**src/rtl/l2_arb_pkg.sv**
```systemverilog
`default_nettype none
// ============================================================================
// Module      : l2_arb_pkg
// Description : Shared types and constants for the L2 port arbiter.
// Revision    : 1.0 - initial release
// ============================================================================
package l2_arb_pkg;

    typedef enum logic [1:0] {
        IDLE  = 2'd0,
        ISSUE = 2'd1,
        WAIT  = 2'd2,
        DONE  = 2'd3
    } arb_state_t;

    typedef enum logic {
        CORE_A = 1'b0,
        CORE_B = 1'b1
    } core_id_t;

    typedef enum logic {
        OP_READ  = 1'b0,
        OP_WRITE = 1'b1
    } op_t;

    localparam int c_CNT_W = 16;

endpackage
`default_nettype wire

```
**src/rtl/l2_port_arbiter_if.sv**
```systemverilog
`default_nettype none
// ============================================================================
// Module      : l2_port_arbiter_if
// Description : L1-side request/response and L2-side port signals of the arbiter.
// Revision    : 1.0 - initial release
// ============================================================================
interface l2_port_arbiter_if #(
    parameter int N  = 32,
    parameter int AW = 10
);
    logic          l1a_read_req;
    logic          l1b_read_req;
    logic          l1a_write_req;
    logic          l1b_write_req;
    logic [AW-1:0] l1a_addr;
    logic [AW-1:0] l1b_addr;
    logic [N-1:0]  l1a_wdata;
    logic [N-1:0]  l1b_wdata;
    logic          l2_busy_in;
    logic [N-1:0]  l2_rdata_in;

    logic          l2_read_request;
    logic          l2_write_request;
    logic [AW-1:0] l2_addr;
    logic [N-1:0]  l2_wdata;
    logic [N-1:0]  l1a_rdata;
    logic [N-1:0]  l1b_rdata;
    logic          l1a_done;
    logic          l1b_done;
    logic          l2_busy_out_a;
    logic          l2_busy_out_b;
    logic          snoop_read_a;
    logic          snoop_read_b;
    logic          snoop_write_a;
    logic          snoop_write_b;

    // Arbiter side
    modport slave (
        input  l1a_read_req, l1b_read_req, l1a_write_req, l1b_write_req,
               l1a_addr, l1b_addr, l1a_wdata, l1b_wdata, l2_busy_in, l2_rdata_in,
        output l2_read_request, l2_write_request, l2_addr, l2_wdata,
               l1a_rdata, l1b_rdata, l1a_done, l1b_done,
               l2_busy_out_a, l2_busy_out_b,
               snoop_read_a, snoop_read_b, snoop_write_a, snoop_write_b
    );

    // L1/L2 environment side
    modport master (
        output l1a_read_req, l1b_read_req, l1a_write_req, l1b_write_req,
               l1a_addr, l1b_addr, l1a_wdata, l1b_wdata, l2_busy_in, l2_rdata_in,
        input  l2_read_request, l2_write_request, l2_addr, l2_wdata,
               l1a_rdata, l1b_rdata, l1a_done, l1b_done,
               l2_busy_out_a, l2_busy_out_b,
               snoop_read_a, snoop_read_b, snoop_write_a, snoop_write_b
    );

endinterface
`default_nettype wire

```
**src/rtl/l2_port_arbiter_rr_pick2.sv**
```systemverilog
`default_nettype none
// ============================================================================
// Module      : rr_pick2
// Description : Combinational two-way round-robin picker; the pointer wins ties.
// Revision    : 1.0 - initial release
// ============================================================================
module rr_pick2
    import l2_arb_pkg::*;
(
    input  wire logic [1:0] i_pending,
    input  core_id_t        i_ptr,
    output logic            o_grant_valid,
    output core_id_t        o_grant_id
);

    always_comb begin
        o_grant_valid = |i_pending;
        case (i_pending)
            2'b01:   o_grant_id = CORE_A;
            2'b10:   o_grant_id = CORE_B;
            default: o_grant_id = i_ptr;
        endcase
    end

endmodule
`default_nettype wire

```
**src/rtl/l2_port_arbiter.sv**
```systemverilog
`default_nettype none
// ============================================================================
// Module      : l2_port_arbiter
// Description : Round-robin sharing of one L2 port between two L1 caches, with
//               whole-transaction grants, snoop broadcast and done pulses.
//               Optional perf counters enabled by macro L2ARB_PERF_EN.
// Revision    : 1.0 - initial release
// ============================================================================
module l2_port_arbiter
    import l2_arb_pkg::*;
#(
    parameter int N  = 32,
    parameter int AW = 10
) (
    input  wire logic        clock,
    input  wire logic        nreset,
    l2_port_arbiter_if.slave bus
`ifdef L2ARB_PERF_EN
    ,
    output logic [c_CNT_W-1:0] grant_cnt_a,
    output logic [c_CNT_W-1:0] grant_cnt_b,
    output logic [c_CNT_W-1:0] contention_cnt
`endif
);

    arb_state_t    r_state;
    arb_state_t    w_next_state;
    core_id_t      r_owner;
    core_id_t      r_ptr;
    op_t           r_op;
    logic [AW-1:0] r_addr;
    logic [N-1:0]  r_wdata;
    logic [N-1:0]  r_rdata_a;
    logic [N-1:0]  r_rdata_b;

    logic [1:0]    w_pending;
    logic          w_grant_valid;
    core_id_t      w_grant_id;
    logic          w_grant;
    op_t           w_grant_op;
    logic          w_capture;

    assign w_pending = {bus.l1b_read_req | bus.l1b_write_req,
                        bus.l1a_read_req | bus.l1a_write_req};

    rr_pick2 u_pick (
        .i_pending     (w_pending),
        .i_ptr         (r_ptr),
        .o_grant_valid (w_grant_valid),
        .o_grant_id    (w_grant_id)
    );

    assign w_grant = (r_state == IDLE) && w_grant_valid;
    // A simultaneous read+write from one core resolves to a write
    assign w_grant_op = ((w_grant_id == CORE_A) ? bus.l1a_write_req : bus.l1b_write_req)
                        ? OP_WRITE : OP_READ;
    assign w_capture = (r_state == WAIT) && !bus.l2_busy_in && (r_op == OP_READ);

    always_ff @(posedge clock) begin
        if (!nreset) begin
            r_state <= IDLE;
        end else begin
            r_state <= w_next_state;
        end
    end

    always_comb begin
        w_next_state = r_state;
        case (r_state)
            IDLE:    if (w_grant_valid) w_next_state = ISSUE;
            ISSUE:   w_next_state = WAIT;
            WAIT:    if (!bus.l2_busy_in) w_next_state = DONE;
            DONE:    w_next_state = IDLE;
            default: w_next_state = IDLE;
        endcase
    end

    always_ff @(posedge clock) begin
        if (!nreset) begin
            r_owner   <= CORE_A;
            r_ptr     <= CORE_A;
            r_op      <= OP_READ;
            r_addr    <= '0;
            r_wdata   <= '0;
            r_rdata_a <= '0;
            r_rdata_b <= '0;
        end else begin
            if (w_grant) begin
                r_owner <= w_grant_id;
                r_op    <= w_grant_op;
                r_addr  <= (w_grant_id == CORE_A) ? bus.l1a_addr  : bus.l1b_addr;
                r_wdata <= (w_grant_id == CORE_A) ? bus.l1a_wdata : bus.l1b_wdata;
            end
            if (w_capture && (r_owner == CORE_A)) r_rdata_a <= bus.l2_rdata_in;
            if (w_capture && (r_owner == CORE_B)) r_rdata_b <= bus.l2_rdata_in;
            if (r_state == DONE) r_ptr <= (r_owner == CORE_A) ? CORE_B : CORE_A;
        end
    end

    always_comb begin
        bus.l2_read_request  = (r_state == ISSUE) && (r_op == OP_READ);
        bus.l2_write_request = (r_state == ISSUE) && (r_op == OP_WRITE);
        // Snoops go to the core that does not own the transaction
        bus.snoop_read_a     = bus.l2_read_request  && (r_owner == CORE_B);
        bus.snoop_write_a    = bus.l2_write_request && (r_owner == CORE_B);
        bus.snoop_read_b     = bus.l2_read_request  && (r_owner == CORE_A);
        bus.snoop_write_b    = bus.l2_write_request && (r_owner == CORE_A);
        bus.l1a_done         = (r_state == DONE) && (r_owner == CORE_A);
        bus.l1b_done         = (r_state == DONE) && (r_owner == CORE_B);
        bus.l2_busy_out_a    = (r_state != IDLE);
        bus.l2_busy_out_b    = (r_state != IDLE);
        bus.l2_addr          = r_addr;
        bus.l2_wdata         = r_wdata;
        bus.l1a_rdata        = r_rdata_a;
        bus.l1b_rdata        = r_rdata_b;
    end

`ifdef L2ARB_PERF_EN
    logic [c_CNT_W-1:0] r_grant_cnt_a;
    logic [c_CNT_W-1:0] r_grant_cnt_b;
    logic [c_CNT_W-1:0] r_contention_cnt;

    always_ff @(posedge clock) begin
        if (!nreset) begin
            r_grant_cnt_a    <= '0;
            r_grant_cnt_b    <= '0;
            r_contention_cnt <= '0;
        end else begin
            if (w_grant && (w_grant_id == CORE_A)) r_grant_cnt_a <= r_grant_cnt_a + 1'b1;
            if (w_grant && (w_grant_id == CORE_B)) r_grant_cnt_b <= r_grant_cnt_b + 1'b1;
            if (w_grant && (&w_pending))           r_contention_cnt <= r_contention_cnt + 1'b1;
        end
    end

    assign grant_cnt_a    = r_grant_cnt_a;
    assign grant_cnt_b    = r_grant_cnt_b;
    assign contention_cnt = r_contention_cnt;
`endif

endmodule
`default_nettype wire

```
**src/flat_wrapper.sv**
```systemverilog
// flat-port wrapper written by rule: the top's interface ports become plain ports
module l2_port_arbiter_flat import l2_arb_pkg::*;
#(
    parameter int N  = 32,
    parameter int AW = 10
)
  (clock, nreset, bus_l1a_read_req, bus_l1b_read_req, bus_l1a_write_req, bus_l1b_write_req, bus_l1a_addr, bus_l1b_addr, bus_l1a_wdata, bus_l1b_wdata, bus_l2_busy_in, bus_l2_rdata_in, bus_l2_read_request, bus_l2_write_request, bus_l2_addr, bus_l2_wdata, bus_l1a_rdata, bus_l1b_rdata, bus_l1a_done, bus_l1b_done, bus_l2_busy_out_a, bus_l2_busy_out_b, bus_snoop_read_a, bus_snoop_read_b, bus_snoop_write_a, bus_snoop_write_b);
  l2_port_arbiter_if #(.N(N), .AW(AW)) bus_i ();
  input  wire logic clock;
  input  wire logic nreset;
  input wire logic [$bits(bus_i.l1a_read_req)-1:0] bus_l1a_read_req;
  input wire logic [$bits(bus_i.l1b_read_req)-1:0] bus_l1b_read_req;
  input wire logic [$bits(bus_i.l1a_write_req)-1:0] bus_l1a_write_req;
  input wire logic [$bits(bus_i.l1b_write_req)-1:0] bus_l1b_write_req;
  input wire logic [$bits(bus_i.l1a_addr)-1:0] bus_l1a_addr;
  input wire logic [$bits(bus_i.l1b_addr)-1:0] bus_l1b_addr;
  input wire logic [$bits(bus_i.l1a_wdata)-1:0] bus_l1a_wdata;
  input wire logic [$bits(bus_i.l1b_wdata)-1:0] bus_l1b_wdata;
  input wire logic [$bits(bus_i.l2_busy_in)-1:0] bus_l2_busy_in;
  input wire logic [$bits(bus_i.l2_rdata_in)-1:0] bus_l2_rdata_in;
  output wire logic [$bits(bus_i.l2_read_request)-1:0] bus_l2_read_request;
  output wire logic [$bits(bus_i.l2_write_request)-1:0] bus_l2_write_request;
  output wire logic [$bits(bus_i.l2_addr)-1:0] bus_l2_addr;
  output wire logic [$bits(bus_i.l2_wdata)-1:0] bus_l2_wdata;
  output wire logic [$bits(bus_i.l1a_rdata)-1:0] bus_l1a_rdata;
  output wire logic [$bits(bus_i.l1b_rdata)-1:0] bus_l1b_rdata;
  output wire logic [$bits(bus_i.l1a_done)-1:0] bus_l1a_done;
  output wire logic [$bits(bus_i.l1b_done)-1:0] bus_l1b_done;
  output wire logic [$bits(bus_i.l2_busy_out_a)-1:0] bus_l2_busy_out_a;
  output wire logic [$bits(bus_i.l2_busy_out_b)-1:0] bus_l2_busy_out_b;
  output wire logic [$bits(bus_i.snoop_read_a)-1:0] bus_snoop_read_a;
  output wire logic [$bits(bus_i.snoop_read_b)-1:0] bus_snoop_read_b;
  output wire logic [$bits(bus_i.snoop_write_a)-1:0] bus_snoop_write_a;
  output wire logic [$bits(bus_i.snoop_write_b)-1:0] bus_snoop_write_b;
  assign bus_i.l1a_read_req = bus_l1a_read_req;
  assign bus_i.l1b_read_req = bus_l1b_read_req;
  assign bus_i.l1a_write_req = bus_l1a_write_req;
  assign bus_i.l1b_write_req = bus_l1b_write_req;
  assign bus_i.l1a_addr = bus_l1a_addr;
  assign bus_i.l1b_addr = bus_l1b_addr;
  assign bus_i.l1a_wdata = bus_l1a_wdata;
  assign bus_i.l1b_wdata = bus_l1b_wdata;
  assign bus_i.l2_busy_in = bus_l2_busy_in;
  assign bus_i.l2_rdata_in = bus_l2_rdata_in;
  assign bus_l2_read_request = bus_i.l2_read_request;
  assign bus_l2_write_request = bus_i.l2_write_request;
  assign bus_l2_addr = bus_i.l2_addr;
  assign bus_l2_wdata = bus_i.l2_wdata;
  assign bus_l1a_rdata = bus_i.l1a_rdata;
  assign bus_l1b_rdata = bus_i.l1b_rdata;
  assign bus_l1a_done = bus_i.l1a_done;
  assign bus_l1b_done = bus_i.l1b_done;
  assign bus_l2_busy_out_a = bus_i.l2_busy_out_a;
  assign bus_l2_busy_out_b = bus_i.l2_busy_out_b;
  assign bus_snoop_read_a = bus_i.snoop_read_a;
  assign bus_snoop_read_b = bus_i.snoop_read_b;
  assign bus_snoop_write_a = bus_i.snoop_write_a;
  assign bus_snoop_write_b = bus_i.snoop_write_b;
  l2_port_arbiter #(.N(N), .AW(AW)) u_core (.clock(clock), .nreset(nreset), .bus(bus_i));
endmodule
```
**config.mk**
```make
export PLATFORM = asap7
export DESIGN_NAME = l2_port_arbiter_flat
export DESIGN_NICKNAME = d
export VERILOG_FILES = /design/src/rtl/l2_arb_pkg.sv /design/src/rtl/l2_port_arbiter_if.sv /design/src/rtl/l2_port_arbiter_rr_pick2.sv /design/src/rtl/l2_port_arbiter.sv /design/src/flat_wrapper.sv
export SDC_FILE = /design/constraint.sdc
export NUM_CORES = 1
export LEC_CHECK = 0
export BUFFER_PORTS_ARGS = -buffer_cell BUFx2_ASAP7_75t_R
export CAP_MARGIN = 20
export CORE_MARGIN = 2
export CORE_UTILIZATION = 56
export CORNER = WC
export CTS_BUF_LIST = BUFx8_ASAP7_75t_R
export DETAILED_ROUTE_END_ITERATION = 8
export GPL_TIMING_DRIVEN = 0
export PLACE_DENSITY = 0.89
export RECOVER_POWER = 100
export SLEW_MARGIN = 20
export SYNTH_ARGS = -nofsm -noshare
export SYNTH_HDL_FRONTEND = slang
export SYNTH_SLANG_ARGS = --single-unit
```
**constraint.sdc**
```tcl
# times in ps, capacitances in fF
create_clock -name clock -period 1000 [get_ports clock]
set_clock_uncertainty 10 [all_clocks]
set_input_delay 200 -clock clock [delete_from_list [all_inputs] [get_ports clock]]
set_output_delay 200 -clock clock [all_outputs]
set_load 10 [all_outputs]
```
=== Word-level counts from Yosys, hierarchy flattened ===
Index checks and enable logic that the tools add are counted.

* Shift operators: 0
* Magnitude comparators: 0
* Equality and inequality tests: 7
* Reductions and logical operators: 18
* Bitwise gates (word level): 4
* Multiply operators: 0
* $add $sub $neg: 0
* Mux-type cells: 9
* Div/mod/pow operators: 0

{| class="wikitable"
|+ Operators by type and width
! kind !! number
|-
| two-way mux 32 bit || 1
|-
| logical AND 1 bit || 13
|-
| two-way mux 10 bit || 1
|-
| case mux 2 bit (4 select lines) || 1
|-
| equality test 2 bit, second input constant || 3
|-
| equality test 2 x 1 -> 1 bit, second input constant || 2
|-
| two-way mux 2 bit || 2
|-
| two-way mux 1 bit || 3
|-
| logical NOT 2 bit || 1
|-
| inequality test 2 x 1 -> 1 bit, second input constant || 1
|-
| inequality test 2 bit, second input constant || 1
|-
| NOT 1 bit || 2
|-
| bitwise OR 1 bit || 2
|-
| case mux 1 bit (2 select lines) || 1
|-
| AND reduction 2 bit || 1
|-
| nonzero test 2 bit || 1
|-
| OR reduction 2 bit || 1
|-
| logical NOT 1 bit || 1
|}

* Bits in writable memories: 0
* Memories: 0
* Bits in latches: 0
* Input port bits: 123
* Register bits: 111
* Word-level logic and storage cells: 46
* Memory bits (read-only): 0
* Output and inout bits: 116

=== Longest topological paths before layout ===
* Word-level depth: 5
* Mapped depth: 8

=== By module ===
Synthesis repeated with hierarchy kept, for this count alone.

* Cell total of the unflattened synthesis: 653
* Area total of the unflattened synthesis: 85.453 um^2

{| class="wikitable"
|+ Modules (own cells, without submodules)
! module !! instances !! area an instance (um^2) !! sequential area each (um^2) !! cells an instance
|-
| l2_port_arbiter || 1 || 85.147 || 32.368 || 650
|-
| rr_pick2 || 1 || 0.306 || 0.000 || 3
|}

=== Worst setup path before layout ===
Ideal clock, no wire load.

* Kind: flip-flop to output port
* Start point: reg u_core.r_state[0]
* End point: out bus_snoop_write_a
* Path slack: 457.2 ps
* Path buffers: 2
* Cell stages (with the launch flop): 7
* Arrival time: 332.8 ps
* Cells stage by stage: DFFHQNx1 BUFx12f INVx2 AND3x1 BUFx2 NAND2x1 INVx1

* Cells in the longest elaborated chain, start to end: 3

{| class="wikitable"
|+ Ends and longest elaborated chain
! item !! line !! source
|-
| start: declaration || l2_port_arbiter.sv:26 || <nowiki>arb_state_t r_state;</nowiki>
|-
| start signal: assignment || l2_port_arbiter.sv:63 || <nowiki>r_state <= w_next_state;</nowiki>
|-
| equality test 2 x 1 -> 1 bit || l2_port_arbiter.sv:102 || <nowiki>bus.l2_write_request = (r_state == ISSUE) && (r_op == OP_WRITE);</nowiki>
|-
| logical AND 1 bit || l2_port_arbiter.sv:102 ||
|-
| via bus_l2_write_request || flat_wrapper.sv:22 || <nowiki>output wire logic [$bits(bus_i.l2_write_request)-1:0] bus_l2_write_request;</nowiki>
|-
| logical AND 1 bit || l2_port_arbiter.sv:105 || <nowiki>bus.snoop_write_a = bus.l2_write_request && (r_owner == CORE_B);</nowiki>
|-
| end: declaration || flat_wrapper.sv:33 || <nowiki>output wire logic [$bits(bus_i.snoop_write_a)-1:0] bus_snoop_write_a;</nowiki>
|}

The timed path passes the listed nets, and every way through them passes these cells.

=== Final worst setup path ===
* Start point: reg u_core.r_state[0]
* End point: out bus_snoop_write_b

* Cells in the longest elaborated chain, start to end: 3

{| class="wikitable"
|+ Ends and longest elaborated chain
! item !! line !! source
|-
| equality test 2 x 1 -> 1 bit || l2_port_arbiter.sv:102 ||
|-
| logical AND 1 bit || l2_port_arbiter.sv:102 ||
|-
| logical AND 1 bit || l2_port_arbiter.sv:107 || <nowiki>bus.snoop_write_b = bus.l2_write_request && (r_owner == CORE_A);</nowiki>
|-
| end: declaration || flat_wrapper.sv:34 || <nowiki>output wire logic [$bits(bus_i.snoop_write_b)-1:0] bus_snoop_write_b;</nowiki>
|}

Every way passes these cells.

==> results by group <==
Status
  – Status: finished clean

Placed design
  – DP HPWL: 1620 um
  – Setup WS pre-CTS: 463 ps
  – GPL Wtd Cong: 0.585
  – IO Port Bufs: 237
  – Post-DP Area: 102 sq um
  – Placed cells: 986

Die
  – Die X: 16.1 um
  – Die height: 16.1 um
  – FP Rows: 44
  – Die area: 259 sq um
  – Ports: 239
  – Total core area: 143 sq um
  – Initial Utilization: 57.4%

Layout
  – Share of cells above drive strength 1: 66.4%
  – Area Growth Syn to Fin: 22.5%
  – Fin cells: 1001
  – Cell area after layout: 101 sq um
  – Core Util, Final: 70.3%
  – Final net count: 1032
  – Ant. Diodes: 0
  – Filler cells: 819

Global route
  – Total gr overflow: 0
  – All-Layer GR Usage: 8.99%
  – Vias in the first global route: 5721
  – Largest net degree at the start of global routing: 17
  – First-pass GRT wire length: 3000 um

Pwr
  – Worst IR Drop VDD: 1.06 mV
  – Int Pwr: 0.202 mW
  – Static leakage: 1490 nW
  – Sw power: 0.105 mW
  – Clock power frac: 21.3%
  – Pwr dens: 3070 nW/um^2
  – Pwr Total: 0.308 mW
  – Sequential share of power: 40.2%
  – Sw Share: 34.1%
  – Combinational Power Share: 38.5%

Clock tree
  – Cts bufs inserted: 9
  – Cts hold-fix bufs: 0
  – Post-CTS Resized: 0
  – Max Buffers Root-to-Sink: 2
  – CTS sink cnt: 111
  – Root Buffer: BUFx8
  – CTS tree: done
  – Worst-path clk slew: 28 ps
  – Worst-Skew Late Latency: 78 ps
  – H-tree Lvls: 3
  – Setup Buffers After CTS: 0

Drt
  – WL M3: 794 um
  – Final WL: 1990 um
  – M4 WL: 339 um
  – DR WL/cell: 1.99 um
  – DRT Pass-1 Iters: 4
  – DR iter-0 viols: 105
  – Final antenna-violating net count: 0
  – M2 WL: 723 um
  – Vias after detailed routing: 6133
  – Vias per cell: 6.13
  – Drc violations: 0

STA
  – RSZ-0062 raised after global routing: false
  – Worst relative slew slack: 62.0%
  – Slew @ Worst Pin: 121 ps
  – Fmax: 1630 MHz
  – Hold Slack: 113 ps
  – Min Tclk post-route: 614 ps
  – TNS Setup: 0 ps
  – Final hold vios: 0
  – Final Worst Setup Slack: 386 ps
  – Fin crit share: 61.4%
  – Final Max Tran Viols: 0
  – Final setup viols: 0

Setup path
  – CP arrival: 404 ps
  – Max stage delay cell, worst path: DFFHQNx1
  – Buf+Inv Stages, Crit Path: 4
  – CP Cell Sequence: BUFx2 -> INVx1 -> AND3x1 -> BUFx2 -> AND2x2 -> BUFx2
  – Cell mode on critical path: BUFx2
  – Slowest Stage Delay on Critical Path: 75 ps
  – CP Launch Type: flop
  – Crit path kind: flop to output port
  – Largest fanout on the critical path: 8
  – Cell family with most CP delay: buffers and inverters
  – CP required: 790 ps
  – CP Capture Type: output port

Synthesis
  – Async set-reset flop share out of synthesis: 0%
  – Seq cells post-synth: 111
  – Syn Area/Cell: 0.124 sq um
  – Synth unique cells: 23
  – Commonest cells in the netlist: INVx1, DFFHQNx1, OA211x2, BUFx2, NAND2x1
  – Synth area leader: DFFHQNx1
  – Sequential area share after synthesis: 39.4%
  – Cells after Synth: 661
  – Post-synth top area share: 39.4%
  – Synth Net Count: 784
  – Synth warnings: 1
  – Largest cells by area after synthesis: DFFHQNx1, OA211x2, BUFx6f
  – Most frequent cell after synthesis: INVx1
  – Mapped cell area: 82.1 sq um
  – Commonest register cell after synthesis: DFFHQNx1

Min path
  – HP Class: flop to flop

Job
  – Max-Cap Viols: 0
power by group through the flow:
stage	combinational (mW)	clock (mW)	sequential [mW]
floorplan	0.105	0	0.127
global placement	0.129	0	0.128
detailed placement	0.129	0	0.128
CTS	0.129	0.0666	0.124
global route	0.123	0.0697	0.124
finish	0.119	0.0657	0.124
registers in the layout (all words and copies together), names as in the netlist:
name and count:
u_core.r_op 1, u_core.bus.l2_wdata 32, u_core.bus.l2_addr 10, u_core.r_owner 1
u_core.r_ptr 1, u_core.r_state 2, u_core.bus.l1b_rdata 32, u_core.bus.l1a_rdata 32
path summary, 6_finish.rpt:
path / start / to / slack (ps) / depth (start not counted)
max: u_core.r_state[0] / bus_snoop_write_b / 386 / 6
max reg2reg: u_core.r_state[0] / u_core.bus.l1b_rdata[8] / 524 / 8
min: u_core.r_ptr / u_core.r_ptr / 113 / 2
min reg2reg: u_core.r_ptr / u_core.r_ptr / 113 / 2
worst register-to-register path: stages (launching register included):
cell      delay, ps
DFFHQNx1         75
BUFx2            47
INVx1            35
OR5x1            69
BUFx2            55
BUFx2            70
NAND2x1          30
OA211x2          42
BUFx2            26
cell usage in the layout, fill, tap and decap left out, types with 3 or more instances in the layout:
cell type and count:
BUFx2 364, INVx1 114, DFFHQNx1 111, OA211x2 109, NAND2x1 68, OA21x2 45
OR2x2 42, BUFx8 12, BUFx4 10, BUFx3 7, BUFx6f 7, AND3x1 4
AND2x2 4, OR2x4 3
kinds of logic after synthesis:
family          Yosys count  synth area share (%)
buf+inv                 264                  25.0
compound gates          158                  21.6
simple gates            127                  13.8
flops                   111                  39.4
xor+xnor                  1                 0.195
per-layer routing:
layer	track usage [%]	part of all wire, %	up-vias
M7	0	0	-
M6	0	0	0
M5	4.06	6.7	0
M4	7.18	17	126
M3	15.6	40	426
M2	17.9	36	3083
M1	-	-	2498
final cells by class:
type / instances / area [sq um] / area share, %
inverters: 113 / 4.94 / 4.92
clock inverters: 3 / 0.219 / 0.218
well taps: 88 / 2.57 / 2.55
repair buffers: 237 / 17.3 / 17.2
plain buffers: 151 / 11.9 / 11.8
multi-input cells: 286 / 29.1 / 29.0
clock buffers: 12 / 2.10 / 2.09
flip-flops and latches: 111 / 32.4 / 32.2
No activity file was read; power rests on OpenSTA's default activity.
